[src/rtl/bf16_add_arbiter.sv]
// bf16_add_arbiter
//   Two-requester round-robin front end for one shared, fixed-latency
//   pipelined bfloat16 adder. It issues at most one add/sub per cycle and
//   follows each operation with a tag. The tag goes down a pipe whose length
//   matches the adder latency, so every result goes back to the requester
//   that issued it.
//
// Ports
//   clk, rst                 clock, asynchronous active-high reset
//   req_valid_N / req_ready_N  request handshake, requester N (0/1)
//   req_a_N, req_b_N          bf16 operands, requester N
//   req_sub_N                 1 = A - B, 0 = A + B
//   add_a, add_b              registered operands to the adder (B sign-adjusted)
//   add_result                adder output, ADD_LAT edges after operands
//   rsp_valid_0/1             one-cycle result pulse per requester
//   rsp_data                  shared result word, qualified by rsp_valid_*
//   idle                      no operations in flight
module bf16_add_arbiter #(
    parameter int unsigned ADD_LAT = 3
) (
    input  logic        clk,
    input  logic        rst,
    input  logic        req_valid_0,
    output logic        req_ready_0,
    input  logic [15:0] req_a_0,
    input  logic [15:0] req_b_0,
    input  logic        req_sub_0,
    input  logic        req_valid_1,
    output logic        req_ready_1,
    input  logic [15:0] req_a_1,
    input  logic [15:0] req_b_1,
    input  logic        req_sub_1,
    output logic [15:0] add_a,
    output logic [15:0] add_b,
    input  logic [15:0] add_result,
    output logic        rsp_valid_0,
    output logic        rsp_valid_1,
    output logic [15:0] rsp_data,
    output logic        idle
);

    typedef struct packed {
        logic v;
        logic id;
    } tag_t;

    logic        last_q;
    logic [15:0] add_a_q, add_a_d;
    logic [15:0] add_b_q, add_b_d;
    logic [15:0] rsp_data_q;
    logic        rsp_valid_0_q, rsp_valid_1_q;
    logic [3:0]  count_q, count_d;
    tag_t        tag_q [ADD_LAT+1];

    logic grant_0, grant_1;
    logic hs_0, hs_1, issue, retire;

    // Round robin: a lone requester always wins; under contention the one
    // that did not issue last wins. Ready is forced low while in reset.
    always_comb begin
        grant_0 = req_valid_0 & (~req_valid_1 | last_q);
        grant_1 = req_valid_1 & (~req_valid_0 | ~last_q);
    end

    assign req_ready_0 = grant_0 & ~rst;
    assign req_ready_1 = grant_1 & ~rst;

    assign hs_0   = req_valid_0 & req_ready_0;
    assign hs_1   = req_valid_1 & req_ready_1;
    assign issue  = hs_0 | hs_1;
    // A response is retired in the cycle its pulse is presented, so idle
    // rises the cycle after the last pulse.
    assign retire = rsp_valid_0_q | rsp_valid_1_q;

    always_comb begin
        add_a_d = add_a_q;
        add_b_d = add_b_q;
        if (hs_1) begin
            add_a_d = req_a_1;
            add_b_d = {req_b_1[15] ^ req_sub_1, req_b_1[14:0]};
        end else if (hs_0) begin
            add_a_d = req_a_0;
            add_b_d = {req_b_0[15] ^ req_sub_0, req_b_0[14:0]};
        end
    end

    always_comb begin
        count_d = count_q;
        if (issue && !retire) begin
            count_d = count_q + 4'd1;
        end else if (!issue && retire) begin
            count_d = count_q - 4'd1;
        end
    end

    always_ff @(posedge clk or posedge rst) begin
        if (rst) begin
            last_q        <= 1'b1;
            add_a_q       <= '0;
            add_b_q       <= '0;
            rsp_data_q    <= '0;
            rsp_valid_0_q <= 1'b0;
            rsp_valid_1_q <= 1'b0;
            count_q       <= '0;
            for (int unsigned i = 0; i <= ADD_LAT; i++) begin
                tag_q[i] <= '0;
            end
        end else begin
            add_a_q <= add_a_d;
            add_b_q <= add_b_d;
            count_q <= count_d;
            if (issue) begin
                last_q <= hs_1;
            end
            // Stage k holds the tag for operands presented k edges ago;
            // the last stage lines up with a stable add_result.
            tag_q[0] <= '{v: issue, id: hs_1};
            for (int unsigned i = 1; i <= ADD_LAT; i++) begin
                tag_q[i] <= tag_q[i-1];
            end
            if (tag_q[ADD_LAT].v) begin
                rsp_data_q    <= add_result;
                rsp_valid_0_q <= ~tag_q[ADD_LAT].id;
                rsp_valid_1_q <= tag_q[ADD_LAT].id;
            end else begin
                rsp_valid_0_q <= 1'b0;
                rsp_valid_1_q <= 1'b0;
            end
        end
    end

    assign add_a       = add_a_q;
    assign add_b       = add_b_q;
    assign rsp_data    = rsp_data_q;
    assign rsp_valid_0 = rsp_valid_0_q;
    assign rsp_valid_1 = rsp_valid_1_q;
    assign idle        = (count_q == 4'd0);

endmodule

[config.mk]
export PLATFORM = asap7
export DESIGN_NAME = bf16_add_arbiter
export DESIGN_NICKNAME = d
export VERILOG_FILES = /design/src/rtl/bf16_add_arbiter.sv
export SDC_FILE = /design/constraint.sdc
export NUM_CORES = 1
export LEC_CHECK = 0
export ABC_AREA = 1
export BUFFER_PORTS_ARGS = -buffer_cell BUFx2_ASAP7_75t_R
export CAP_MARGIN = 20
export CORE_MARGIN = 2
export CORE_UTILIZATION = 46
export CORNER = TC
export CTS_CLUSTER_DIAMETER = 15
export DETAILED_ROUTE_END_ITERATION = 7
export GPL_TIMING_DRIVEN = 1
export PLACE_DENSITY = 0.78
export SYNTH_ARGS = -nofsm -noshare
export SYNTH_HDL_FRONTEND = slang
export SYNTH_SLANG_ARGS = --single-unit
[constraint.sdc]
# times in ps, capacitances in fF
create_clock -name clk -period 240 [get_ports clk]
set_input_delay 24 -clock clk [delete_from_list [all_inputs] [get_ports clk]]
set_output_delay 24 -clock clk [all_outputs]
set_load 2 [all_outputs]
* Yosys cells after proc, flatten, opt, wreduce, memory -nomap -nowiden
Cells that the tools add are included.
Word-level totals: output and inout port bits 53, register bits 63, input bits 86
Cells by class: bitwise operators 17, mux-type cells 8, add/sub/neg operators 2, reduce and logical (&&, ||, !) cells 7
Operators by type and width (count):
- 16-bit two-way mux | 4
- 4-bit two-way mux | 2
- 1-bit bitwise AND | 6
- 1-bit inverter | 5
- 4-bit by 1-bit adder with 4-bit output, second input constant | 1
- 4-bit logical NOT | 1
- 1-bit OR | 4
- 2-bit nonzero test | 2
- 4-bit by 1-bit subtractor with 4-bit output, second input constant | 1
- 1-bit logical AND | 2
- 1-bit logical NOT | 2
- 1-bit two-way mux | 2
- 1-bit bitwise XOR | 2

* Logic depth before layout (Yosys ltp)
Gate-level depths: netlist of run 1.
depth after elaboration 10, mapped depth 9

* Worst setup path before layout of run 1
Ideal clock, no wire load.
path kind input -> register, start point in rst, end point reg count_q[2], cell stages on the path 9, setup time 18.9 ps, slack -22.1 ps, data arrival time 243.2 ps, cells stage by stage INVx4 OAI21x1 BUFx6f NOR2x2 FAx1 AOI21x1 INVx1 NAND2x1 XOR2x2
Between the ends: word-level cells in the longest chain between the ends 7, elaborated cells between the ends (all ways) 11, classes of those cells 1 x mux; 6 x bitwise; 4 x reduce/logical
Ends and longest elaborated chain:
- start: declaration | line 22 | input logic rst,
- 1-bit inverter * | line 65, 66
- 1-bit bitwise AND, on equally long branches | line 65, 66
- 1-bit bitwise AND, on equally long branches | line 68, 69
- 1-bit OR * | line 70 | assign issue = hs_0 | hs_1;
- 1-bit logical NOT | line 91 | end else if (!issue && retire) begin
- 1-bit logical AND | line 91
- 2-bit nonzero test (no source line)
- end signal: assignment | line 111 | count_q <= count_d;
- end: declaration | line 52 | logic [3:0] count_q, count_d;
Every way passes the cells marked *; elsewhere a longest branch is shown, timed or not. A chain may end at the register's enable or synchronous reset.

* Final worst setup path of run 1
start point reg count_q[0], end point out idle
Between the ends: word-level cells in the longest chain between the ends 1
Ends and longest elaborated chain:
- 4-bit logical NOT | line 137 | assign idle = (count_q == 4'd0);
- end: declaration | line 39 | output logic idle
No other way between the ends.

==> parameters.txt, run 1 <==
Parameter                              Value

Worst hold path
  Min-delay src    req_b_1[9]
  Worst min path class    input port to register

Routing
  Detail-routed net length per standard cell    1.92 um
  # DRC    0
  DRC violation total after the first TritonRoute iteration    90
  Average vias per placed instance    5.71
  Pre-antenna DRT Iters    3
  Final WL    about 1500 um
  Total via count after detailed routing    4409
  Antenna-violating nets left    0

Power
  Lkg Pwr    around 0.057 uW
  Switching power summed over all nets    roughly 330 uW
  Total power divided by cell area    12000 mW/mm^2
  Register share of total power    a little under two fifths
  Internal    ~600 uW
  Clock power frac    between 20% and 30%
  Combinational group share of total power    between 40 and 50%
  Worst IR drop on VDD    5.48 mV
  Share of total power consumed by net switching    a little over a third

Timing
  Tightest Pin Transition    ~180 ps
  Summed negative setup slack over all endpoints    -18.0 ps
  Hold violation count in the final report    0
  Min cycle time layout    between 200 and 250 ps
  Achievable clock frequency    approximately 4 GHz
  Post-route clock period utilization    104%
  Slew margin rel.    between 40% and 50%
  Fin Hold WS    between 10 and 15 ps
  Post-Route Skew    6.23 ps
  Final-report max-slew violation count    0
  Final worst-path setup slack    -8.82 ps
  Endpoints failing setup    3
  Setup repair after global routing missed its margin    true

Clocking
  Clock insertion delay at the later pin of the skew report    ~63 ps
  Clk Tree Root Cell    BUFx2_ASAP7_75t_R
  Clock sinks    between 60 and 70
  CTS tree    built
  Htree depth    3
  Worst-case clock buffer depth    2
  Clock transition at path regs    approximately 35 ps
  Clock buffer count from CTS    9

Layout
  Final std cell area, no fill    78.9 um^2
  Post-layout utilization of the core    between 70% and 80%
  Number of diodes added for antenna fixing    0
  Area used by sequential logic in the layout    ~24 um^2
  P&R area growth vs syn    61.1%
  NumNets Final    between 700 and 800
  Share of cells above drive strength 1    between 50 and 60%
  Filler instances    about 440
  Area of combinational cells with multiple inputs    just under 20 um^2

Floorplan
  Die boundary width    approximately 14 um
  Die height    between 10 and 15 um
  Initial standard-cell utilization of the core    between 40% and 50%
  Number of placed I/O pins    roughly 140
  Die area    approximately 200 um^2
  Number of cell rows    37
  Placeable Area    between 100 and 150 um^2

Status
  Failing checks    negative setup slack
  Result of the run    finished, violations left

Setup path
  Beginning of the critical path    count_q[0]
  Setup Crit Path Kind    register to output pin
  Critical path peak fanout    2
  Setup slack, reg-to-reg    -6 ps
  Type of destination of the critical path    output pin
  CP startpoint kind    register
  Required @ worst endpoint    roughly 220 ps
  R2r startpoint    rsp_valid_1
  Endpoint arrival time on the critical path    225 ps

Yosys
  Mapped Cells    ~310
  Avg Inst Size Synth    0.157 um^2
  Yosys warning count    1
  Post-Syn Area    slightly below 50 um^2
  Synth top area share    48.8%
  Leading cell types by total area after synthesis    DFFASRHQNx1_ASAP7_75t_R, AOI22x1_ASAP7_75t_R, AOI21x1_ASAP7_75t_R, NAND2x2_ASAP7_75t_R, NAND2x1_ASAP7_75t_R
  Main flop type after synthesis    DFFASRHQNx1_ASAP7_75t_R
  Async SR Flop Fraction    100%
  Seq cells post-synth    63
  Number of distinct library cells after synthesis    28
  Library cell with the highest instance count after synthesis    INVx1_ASAP7_75t_R
  Fraction of the yosys area taken by sequential cells    between 40 and 50%
  Leading area contributor after synthesis    DFFASRHQNx1_ASAP7_75t_R
  List of most frequent post-synthesis cells    INVx1_ASAP7_75t_R, DFFASRHQNx1_ASAP7_75t_R, NAND2x1_ASAP7_75t_R, AOI21x1_ASAP7_75t_R, AOI22x1_ASAP7_75t_R

Placement
  Hpwl dp    slightly below 900 um
  Worst Setup Slack post-DPL    approximately 3.5 ps
  Port-buffer cells    roughly 140
  Gpl congestion    about 0.56
  Post-placement cell area    ~63 um^2

GRT
  Via count of the first global-routing pass    between 4000 and 5000
  Pin count of the biggest net entering global routing    73
  Total track usage    just over 8%
  First-pass GRT wire length    between 2000 and 2500 um
  Total congestion overflow    0

Job
  Reported max-cap violation count    0
power by group through the flow:
stage | Combinational (uW) | Sequential [uW] | Clock (uW)
6_report | 386 | 357 | 202
5_1_grt | 405 | 359 | 213
4_1_cts | 355 | 356 | 204
3_5_place_dp | 293 | 366 | 0
3_3_place_gp | 289 | 366 | 0
2_1_floorplan | 201 | 367 | 0
kinds of logic after synthesis:
kind of cell	count (synthesis)	synth area share [%]
DFF	63	48.8
adders and majority gates	1	0.417
buffers and inverters	85	11.4
other	1	0.0893
and+or+nand+nor	69	15.6
xor gates and xnor gates	5	1.67
AOI/OAI and AO/OA	87	22.1
critical path, cell delays in order (launching register included):
cell and delay (ps):
DFFASRHQNx1_ASAP7_75t_R 68, BUFx3_ASAP7_75t_R 25, NAND2x1_ASAP7_75t_R 12, NOR2x1_ASAP7_75t_R 14, AND2x2_ASAP7_75t_R 24, BUFx6f_ASAP7_75t_R 18
cell usage in the layout, fill, tap and decap left out, types with 2 or more instances in the layout:
cell and instances:
NOR2x1_ASAP7_75t_R 5, DFFASRHQNx1_ASAP7_75t_R 63, OA21x2_ASAP7_75t_R 17, NAND3x1_ASAP7_75t_R 2
BUFx6f_ASAP7_75t_R 8, BUFx3_ASAP7_75t_R 16, BUFx2_ASAP7_75t_R 308, NAND2x1_ASAP7_75t_R 35
TIEHIx1_ASAP7_75t_R 63, INVx1_ASAP7_75t_R 64, AOI22x1_ASAP7_75t_R 32, XOR2x2_ASAP7_75t_R 4
BUFx8_ASAP7_75t_R 2, AOI21x1_ASAP7_75t_R 33, NAND2x2_ASAP7_75t_R 22, NOR2x2_ASAP7_75t_R 2
BUFx12f_ASAP7_75t_R 3, OAI21x1_ASAP7_75t_R 3
layout make-up:
type | instances | area share [%]
clock buffers | 13 | 1.63
flip-flops and latches | 63 | 30.3
inverters | 67 | 4.01
clock inverters | 2 | 0.203
well taps | 74 | 2.74
multi-input cells | 162 | 24.8
repair buffers | 328 | 32.9
tie cells | 63 | 3.49
repair_timing:
item,CTS,global route
gates cloned,1,1
hold endpoints to repair,48,21
pin swaps,5,1
gates resized for setup,9,12
setup buffers,9,5
setup endpoints to repair,3,35
hold buffers,122,41
per-stage QoR:
stage | power, uW | cells
floorplan | 567 | 373
global placement | 656 | 578
detailed placement | 659 | 578
CTS | 915 | 725
global route | 978 | 772
finish | 944 | 772
sequential cells by signal, summed over array words and instances (netlist names):
name and count:
add_a 16, count_q 4, last_q 1, tag_q 8, rsp_valid_1 1, rsp_valid_0 1, rsp_data 16, add_b 16
path summary, 6_finish.rpt:
kind | to | cells past startpoint
min reg2reg | tag_q[5] | 1
min in group asynchronous | last_q | 5
min | add_b[9] | 5
max | idle | 5
max in group asynchronous | rsp_data[12] | 5
max reg2reg | count_q[2] | 7
layer usage:
metal	track usage (%)	up-vias	share of wire [%]	wire length, um
M7	0	-	0	0
M6	0	0	0	0
M5	3.72	0	5.0	74
M4	4.52	64	13	194
M3	15.5	337	50	734
M2	16.4	2337	32	478
M1	-	1671	-	-
No activity file was read; power rests on OpenSTA's default activity.
==> run 2, diff against run 1 <==
--- a/config.mk
+++ b/config.mk
@@ -5,16 +5,15 @@
 export SDC_FILE = /design/constraint.sdc
 export NUM_CORES = 1
 export LEC_CHECK = 0
-export ABC_AREA = 1
 export BUFFER_PORTS_ARGS = -buffer_cell BUFx2_ASAP7_75t_R
 export CAP_MARGIN = 20
 export CORE_MARGIN = 2
-export CORE_UTILIZATION = 46
+export CORE_UTILIZATION = 47
 export CORNER = TC
 export CTS_CLUSTER_DIAMETER = 15
 export DETAILED_ROUTE_END_ITERATION = 7
 export GPL_TIMING_DRIVEN = 1
-export PLACE_DENSITY = 0.78
+export PLACE_DENSITY = 0.79
 export SYNTH_ARGS = -nofsm -noshare
 export SYNTH_HDL_FRONTEND = slang
 export SYNTH_SLANG_ARGS = --single-unit
==> run 2 against run 1 <==
Net effect:
- the flow still finishes with violations (negative setup slack)
- non-clock buffer count decreased by 63
- worst hold slack better by 2.9 ps
- area after synthesis grew 2.5%
- first-iteration DRC count is 36% lower
- sequential share of layout area up 1.6 points
- final cell count fell by 5.3%
- critical path type is now register to register
- critical endpoint is now add_b[9]
- largest cell class is now sequential cells
- highest routed layer unchanged
==> parameters.txt, run 2 <==
Parameter                              Value

Timing
  Endpoints failing setup    2
  Tightest Pin Transition    113 ps
  Setup repair after global routing missed its margin    true
  Post-Route Skew    between 4 and 5 ps
  Hold violation count in the final report    0
  Achievable clock frequency    4.15 GHz
  Slew margin rel.    64.6%
  Final worst-path setup slack    -1.05 ps
  Final-report max-slew violation count    0
  Min cycle time layout    roughly 240 ps
  Post-route clock period utilization    100%
  Fin Hold WS    between 10 and 15 ps

Yosys
  Post-Syn Area    about 50 um^2
  Yosys warning count    1
  Seq cells post-synth    63
  Synth top area share    around 48%
  Leading cell types by total area after synthesis    DFFASRHQNx1_ASAP7_75t_R, AND2x2_ASAP7_75t_R, OA31x2_ASAP7_75t_R, AO21x1_ASAP7_75t_R, INVx1_ASAP7_75t_R
  Avg Inst Size Synth    between 0.1 and 0.15 um^2
  Library cell with the highest instance count after synthesis    AND2x2_ASAP7_75t_R
  Number of distinct library cells after synthesis    27
  List of most frequent post-synthesis cells    AND2x2_ASAP7_75t_R, DFFASRHQNx1_ASAP7_75t_R, INVx1_ASAP7_75t_R, AO21x1_ASAP7_75t_R, OA31x2_ASAP7_75t_R
  Fraction of the yosys area taken by sequential cells    a little under half
  Leading area contributor after synthesis    DFFASRHQNx1_ASAP7_75t_R
  Main flop type after synthesis    DFFASRHQNx1_ASAP7_75t_R
  Mapped Cells    around 340
  Async SR Flop Fraction    between 90% and 100%

Placement
  Port-buffer cells    ~140
  Gpl congestion    0.550
  Worst Setup Slack post-DPL    -10.8 ps
  Hpwl dp    about 950 um
  Post-Place Cells    just over 600

Routing
  Sum of M3 wire segment lengths after detailed routing    662 um
  Total via count after detailed routing    4200
  Detail-routed net length per standard cell    between 1.5 and 2 um
  Post-route M2 wirelength    approximately 440 um
  Top layer reached by signal wires    M5
  Average vias per placed instance    5.75
  M4 Routed Length    approximately 140 um
  Pre-antenna DRT Iters    4
  DRC violation total after the first TritonRoute iteration    slightly below 60
  # DRC    0
  Final WL    between 1000 and 1500 um
  Antenna-violating nets left    0

GRT
  First-pass GRT wire length    2050 um
  Total congestion overflow    0
  Via count of the first global-routing pass    between 4000 and 5000
  Total track usage    under 10%
  Pin count of the biggest net entering global routing    between 60 and 70

Layout
  Number of diodes added for antenna fixing    0
  Most frequent cells in the layout    BUFx2_ASAP7_75t_R, AND2x2_ASAP7_75t_R, DFFASRHQNx1_ASAP7_75t_R, TIEHIx1_ASAP7_75t_R, INVx1_ASAP7_75t_R
  P&R area growth vs syn    49.1%
  Filler instances    between 500 and 600
  Final Instance Count excl. Fillers    between 700 and 800
  Most common cell after layout, fill and taps aside    BUFx2_ASAP7_75t_R
  Share of cells above drive strength 1    between 60% and 70%
  NumNets Final    ~740

Power
  Total power divided by cell area    approximately 12000 mW/mm^2
  Clock power frac    a little over a fifth
  Register share of total power    a little under two fifths
  Share of total power consumed by net switching    31.8%
  Lkg Pwr    0.0526 uW
  Switching power summed over all nets    280 uW
  Combinational group share of total power    between 40% and 50%
  Internal    between 600 and 700 uW
  Final Power    between 800 and 900 uW
  Worst IR drop on VDD    4.61 mV

Floorplan
  Placeable Area    a little over 100 um^2
  Number of placed I/O pins    139
  Die height    about 14 um
  Number of cell rows    37
  Initial standard-cell utilization of the core    roughly 49%
  Die area    206 um^2
  Die boundary width    14.3 um

Job
  Reported max-cap violation count    0

Status
  Failing checks    negative setup slack
  Result of the run    finished, violations left

Setup path
  Setup Crit Path Kind    register to register
  Beginning of the critical path    last_q
  R2r startpoint    last_q
  Endpoint arrival time on the critical path    284 ps
  CP startpoint kind    register
  Required @ worst endpoint    283 ps
  Type of destination of the critical path    register
  Critical path peak fanout    16

Worst hold path
  Min-delay src    add_result[2]
  Worst min path class    input port to register

Clocking
  Clock sinks    63
  Clock transition at path regs    roughly 29 ps
  Clock buffer count from CTS    9
  Clock insertion delay at the later pin of the skew report    about 60 ps
  Htree depth    3
  Clk Tree Root Cell    BUFx2_ASAP7_75t_R
  Worst-case clock buffer depth    2
  CTS tree    built
[run 2: cell count changes in the layout (fill, tap and decap cells not counted), sizes merged, moves of 4 or more]
cell   delta
AOI22    -32
AND2     +79
NAND2    -55
OA31     +32
BUF      -62
AO21     +49
NOR2      -4
AOI21    -30
OA21     -16
INV       -5
[run 2: cell type report]
| class | count | area [um^2] | share of cell area (%) |
|---|---|---|---|
| inverter | 64 | 2.92 | 3.89 |
| clock buffer | 14 | 1.28 | 1.71 |
| sequential | 63 | 23.9 | 31.9 |
| tie | 63 | 2.76 | 3.68 |
| tap | 74 | 2.16 | 2.88 |
| timing repair buffer | 265 | 20.2 | 27.0 |
| multi-input combinational | 188 | 21.7 | 29.0 |
[run 2: through the flow]
stage / area, um^2 / utilization (%) / TNS, ps
global route: 74.9 / 73.0 / -41.3
CTS: 73.9 / 72.1 / -3.39
global placement: 65.4 / 63.8 / -1.50
floorplan: 53.0 / - / -38.5
finish: 74.9 / 73.0 / -2.09
detailed placement: 65.4 / 63.8 / -10.8
[run 2: power groups by stage]
stage,clock network [uW],registers [uW],logic (uW)
after floorplan,0,348,203
after global placement,0,346,295
after detailed placement,0,347,298
after CTS,187,336,342
after global routing,197,338,374
final,186,336,358
[run 2: cells by family after synthesis]
family                     share of synthesized area, %
xor gates and xnor gates                           1.63
DFF                                                47.6
other                                            0.0871
adders and majority gates                         0.407
and+or+nand+nor                                    16.2
buffers and inverters                              9.26
AOI/OAI and AO/OA                                  24.8
[run 2: timing repair]
| item | CTS | global route |
|---|---|---|
| resized for setup | 5 | 3 |
| setup endpoints to repair | 3 | 15 |
| pin swaps | 4 | 2 |
| setup buffers | 4 | 9 |
| hold endpoints to repair | 60 | 3 |
| hold buffers | 95 | 1 |
[run 2: final timing paths]
kind                               end  slack, ps  cells past startpoint
hold reg to reg               tag_q[4]         40                      1
max in group asynchronous     add_a[8]        130                      6
min in group asynchronous     add_b[0]         21                      5
setup reg to reg              add_b[9]         -1                      6
hold / removal             rsp_data[2]         14                      4
setup / recovery              add_b[9]         -1                      6
[run 2: critical path, cell delays in order, from the launching register on]
cell                     delay [ps]
DFFASRHQNx1_ASAP7_75t_R          64
INVx2_ASAP7_75t_R                15
AO211x2_ASAP7_75t_R              36
BUFx4f_ASAP7_75t_R               26
BUFx6f_ASAP7_75t_R               24
AND2x2_ASAP7_75t_R               26
OA31x2_ASAP7_75t_R               27
[run 2: layer usage]
metal  vias to the layer above  GRT usage (%)
M7                           -              0
M6                           0              0
M5                           0           3.72
M4                          82           3.86
M3                         261           15.8
M2                        2228           14.3
M1                        1629              -
==> run 3, diff against run 2 <==
--- a/config.mk
+++ b/config.mk
@@ -14,6 +14,7 @@
 export DETAILED_ROUTE_END_ITERATION = 7
 export GPL_TIMING_DRIVEN = 1
 export PLACE_DENSITY = 0.79
+export SKIP_CTS_REPAIR_TIMING = 1
 export SYNTH_ARGS = -nofsm -noshare
 export SYNTH_HDL_FRONTEND = slang
 export SYNTH_SLANG_ARGS = --single-unit
==> run 3 against run 2 <==
Net effect:
- the flow still finishes with violations (negative setup slack)
- clock skew down 0.14 ps
- sequential cell count did not move
- cell area increased by 0.53%
- die area unchanged
- largest power group unchanged
- register-to-register slack got worse by 3 ps
- worst setup slack lost 12 ps
- critical endpoint is now req_ready_1
==> parameters.txt, run 3 (synthesis results as in run 2) <==
Parameter                              Value

Setup path
  Endpoint arrival time on the critical path    230 ps
  Cell breakdown of the critical path    INVx2 -> AO211x2 -> INVx2 -> BUFx6f -> BUFx6f
  Worst-case reg-to-reg path depth    8
  Worst path max stage delay    between 60 and 70 ps
  Critical path peak fanout    5
  Worst-path cell with the longest stage delay    DFFASRHQNx1_ASAP7_75t_R
  Endpoint of the most critical register-to-register path    add_a[15]
  Required @ worst endpoint    approximately 220 ps
  Setup Crit Path Kind    register to output pin
  CP startpoint kind    register
  Setup slack, reg-to-reg    -4 ps
  R2r startpoint    last_q
  Type of destination of the critical path    output pin

Clocking
  Clock insertion delay at the later pin of the skew report    about 60 ps
  Clock buffer count from CTS    9
  Clock sinks    63
  CTS tree    built
  Htree depth    3
  Clk Tree Root Cell    BUFx2_ASAP7_75t_R
  Worst-case clock buffer depth    2
  Clock transition at path regs    slightly below 30 ps

Worst hold path
  Worst min path class    input port to register
  Depth of the worst hold-timing path    4
  Min-delay src    add_result[2]
  Hold endpoint    rsp_data[2]

Timing
  Final-report max-slew violation count    0
  Fin Hold WS    approximately 14 ps
  Post-Route Skew    about 4.7 ps
  Tightest Pin Transition    between 100 and 150 ps
  Hold violation count in the final report    0
  Min cycle time layout    roughly 250 ps
  Final worst-path setup slack    -13.5 ps
  Endpoints failing setup    9
  Achievable clock frequency    between 3 and 4 GHz
  Setup repair after global routing missed its margin    true
  Slew margin rel.    between 60 and 70%
  Post-route clock period utilization    106%

Power
  Register share of total power    a little under two fifths
  Switching power summed over all nets    279 uW
  Lkg Pwr    roughly 0.053 uW
  Total power divided by cell area    between 10000 and 15000 mW/mm^2
  Worst IR drop on VDD    approximately 4.7 mV
  Clock power frac    roughly a fifth
  Combinational group share of total power    around two fifths
  Internal    601 uW
  Final Power    approximately 900 uW
  Share of total power consumed by net switching    approximately a third

Layout
  Share of cells above drive strength 1    between 60% and 70%
  P&R area growth vs syn    49.9%
  Final std cell area, no fill    ~75 um^2
  Number of diodes added for antenna fixing    0
  Most common cell after layout, fill and taps aside    BUFx2_ASAP7_75t_R
  Post-layout utilization of the core    73.4%
  NumNets Final    744
  Filler instances    between 400 and 500
  Most frequent cells in the layout    BUFx2_ASAP7_75t_R, AND2x2_ASAP7_75t_R, DFFASRHQNx1_ASAP7_75t_R, TIEHIx1_ASAP7_75t_R, INVx1_ASAP7_75t_R

Job
  Reported max-cap violation count    0

Placement
  Port-buffer cells    138
  Post-placement cell area    approximately 65 um^2
  Gpl congestion    0.550
  Hpwl dp    ~950 um

Routing
  DRC violation total after the first TritonRoute iteration    63
  Average vias per placed instance    about 5.8
  Antenna-violating nets left    0
  Pre-antenna DRT Iters    3
  Final WL    about 1300 um
  Total via count after detailed routing    around 4200
  # DRC    0
  Detail-routed net length per standard cell    between 1.5 and 2 um

Floorplan
  Number of cell rows    37
  Initial standard-cell utilization of the core    roughly 49%
  Die boundary width    14.3 um
  Number of placed I/O pins    roughly 140
  Placeable Area    roughly 100 um^2
  Die height    14.3 um
  Die area    206 um^2

Status
  Failing checks    negative setup slack
  Result of the run    finished, violations left

GRT
  First-pass GRT wire length    1820 um
  Global-route track usage on M4    under 10%
  Routing usage on M3    12.1%
  Pin count of the biggest net entering global routing    approximately 60
  Total congestion overflow    0
  Peak-usage layer in the global routing report    M2
  Via count of the first global-routing pass    3507
  Total track usage    ~6.9%
  Fraction of M2 tracks used by global routing    13.3%
-- run 3: power by group through the flow --
stage          sequential [uW]  clock (uW)  combinational (uW)
3_3_place_gp               346           0                 295
4_1_cts                    339         187                 299
5_1_grt                    338         198                 375
2_1_floorplan              348           0                 203
3_5_place_dp               347           0                 298
6_report                   336         186                 358
-- run 3: critical path: cells and delay by family, from the launching register on --
family / cells / cell delay [ps]
AO/OA/AOI/OAI: 1 / 36
buffers and inverters: 4 / 67
flip-flops: 1 / 64
-- run 3: stage by stage --
| step | std cells | setup TNS, ps | setup WS, ps |
|---|---|---|---|
| 5_1_grt | 734 | -101 | -25.0 |
| 3_5_place_dp | 609 | -10.8 | -10.8 |
| 3_3_place_gp | 609 | -1.50 | -1.50 |
| 6_report | 734 | -31.2 | -13.5 |
| 2_1_floorplan | 397 | -38.5 | -38.5 |
| 4_1_cts | 623 | -64.8 | -46.8 |
-- run 3: worst max-delay path by stage --
stage | endpoint | start | slack (ps)
2_1_floorplan | count_q[2] | req_valid_0 | -39
3_3_place_gp | count_q[2] | rsp_valid_1 | -1
3_5_place_dp | count_q[2] | rsp_valid_1 | -11
4_1_cts | req_ready_1 | last_q | -47
5_1_grt | req_ready_1 | last_q | -25
6_report | req_ready_1 | last_q | -14
-- run 3: layout make-up --
| cell class | instances | area (um^2) | area share (%) |
|---|---|---|---|
| Clock buffer | 14 | 1.28 | 1.70 |
| Inverter | 64 | 2.87 | 3.82 |
| Multi-Input combinational cell | 188 | 21.8 | 28.9 |
| Sequential cell | 63 | 23.9 | 31.7 |
| Tap cell | 74 | 2.16 | 2.87 |
| Tie cell | 63 | 2.76 | 3.66 |
| Timing Repair Buffer | 268 | 20.6 | 27.3 |
-- run 3: per-layer routing --
layer	up-vias	routed length, um
M6	0	0
M4	86	163
M7	-	0
M5	0	109
M3	275	651
M2	2233	417
M1	1635	-
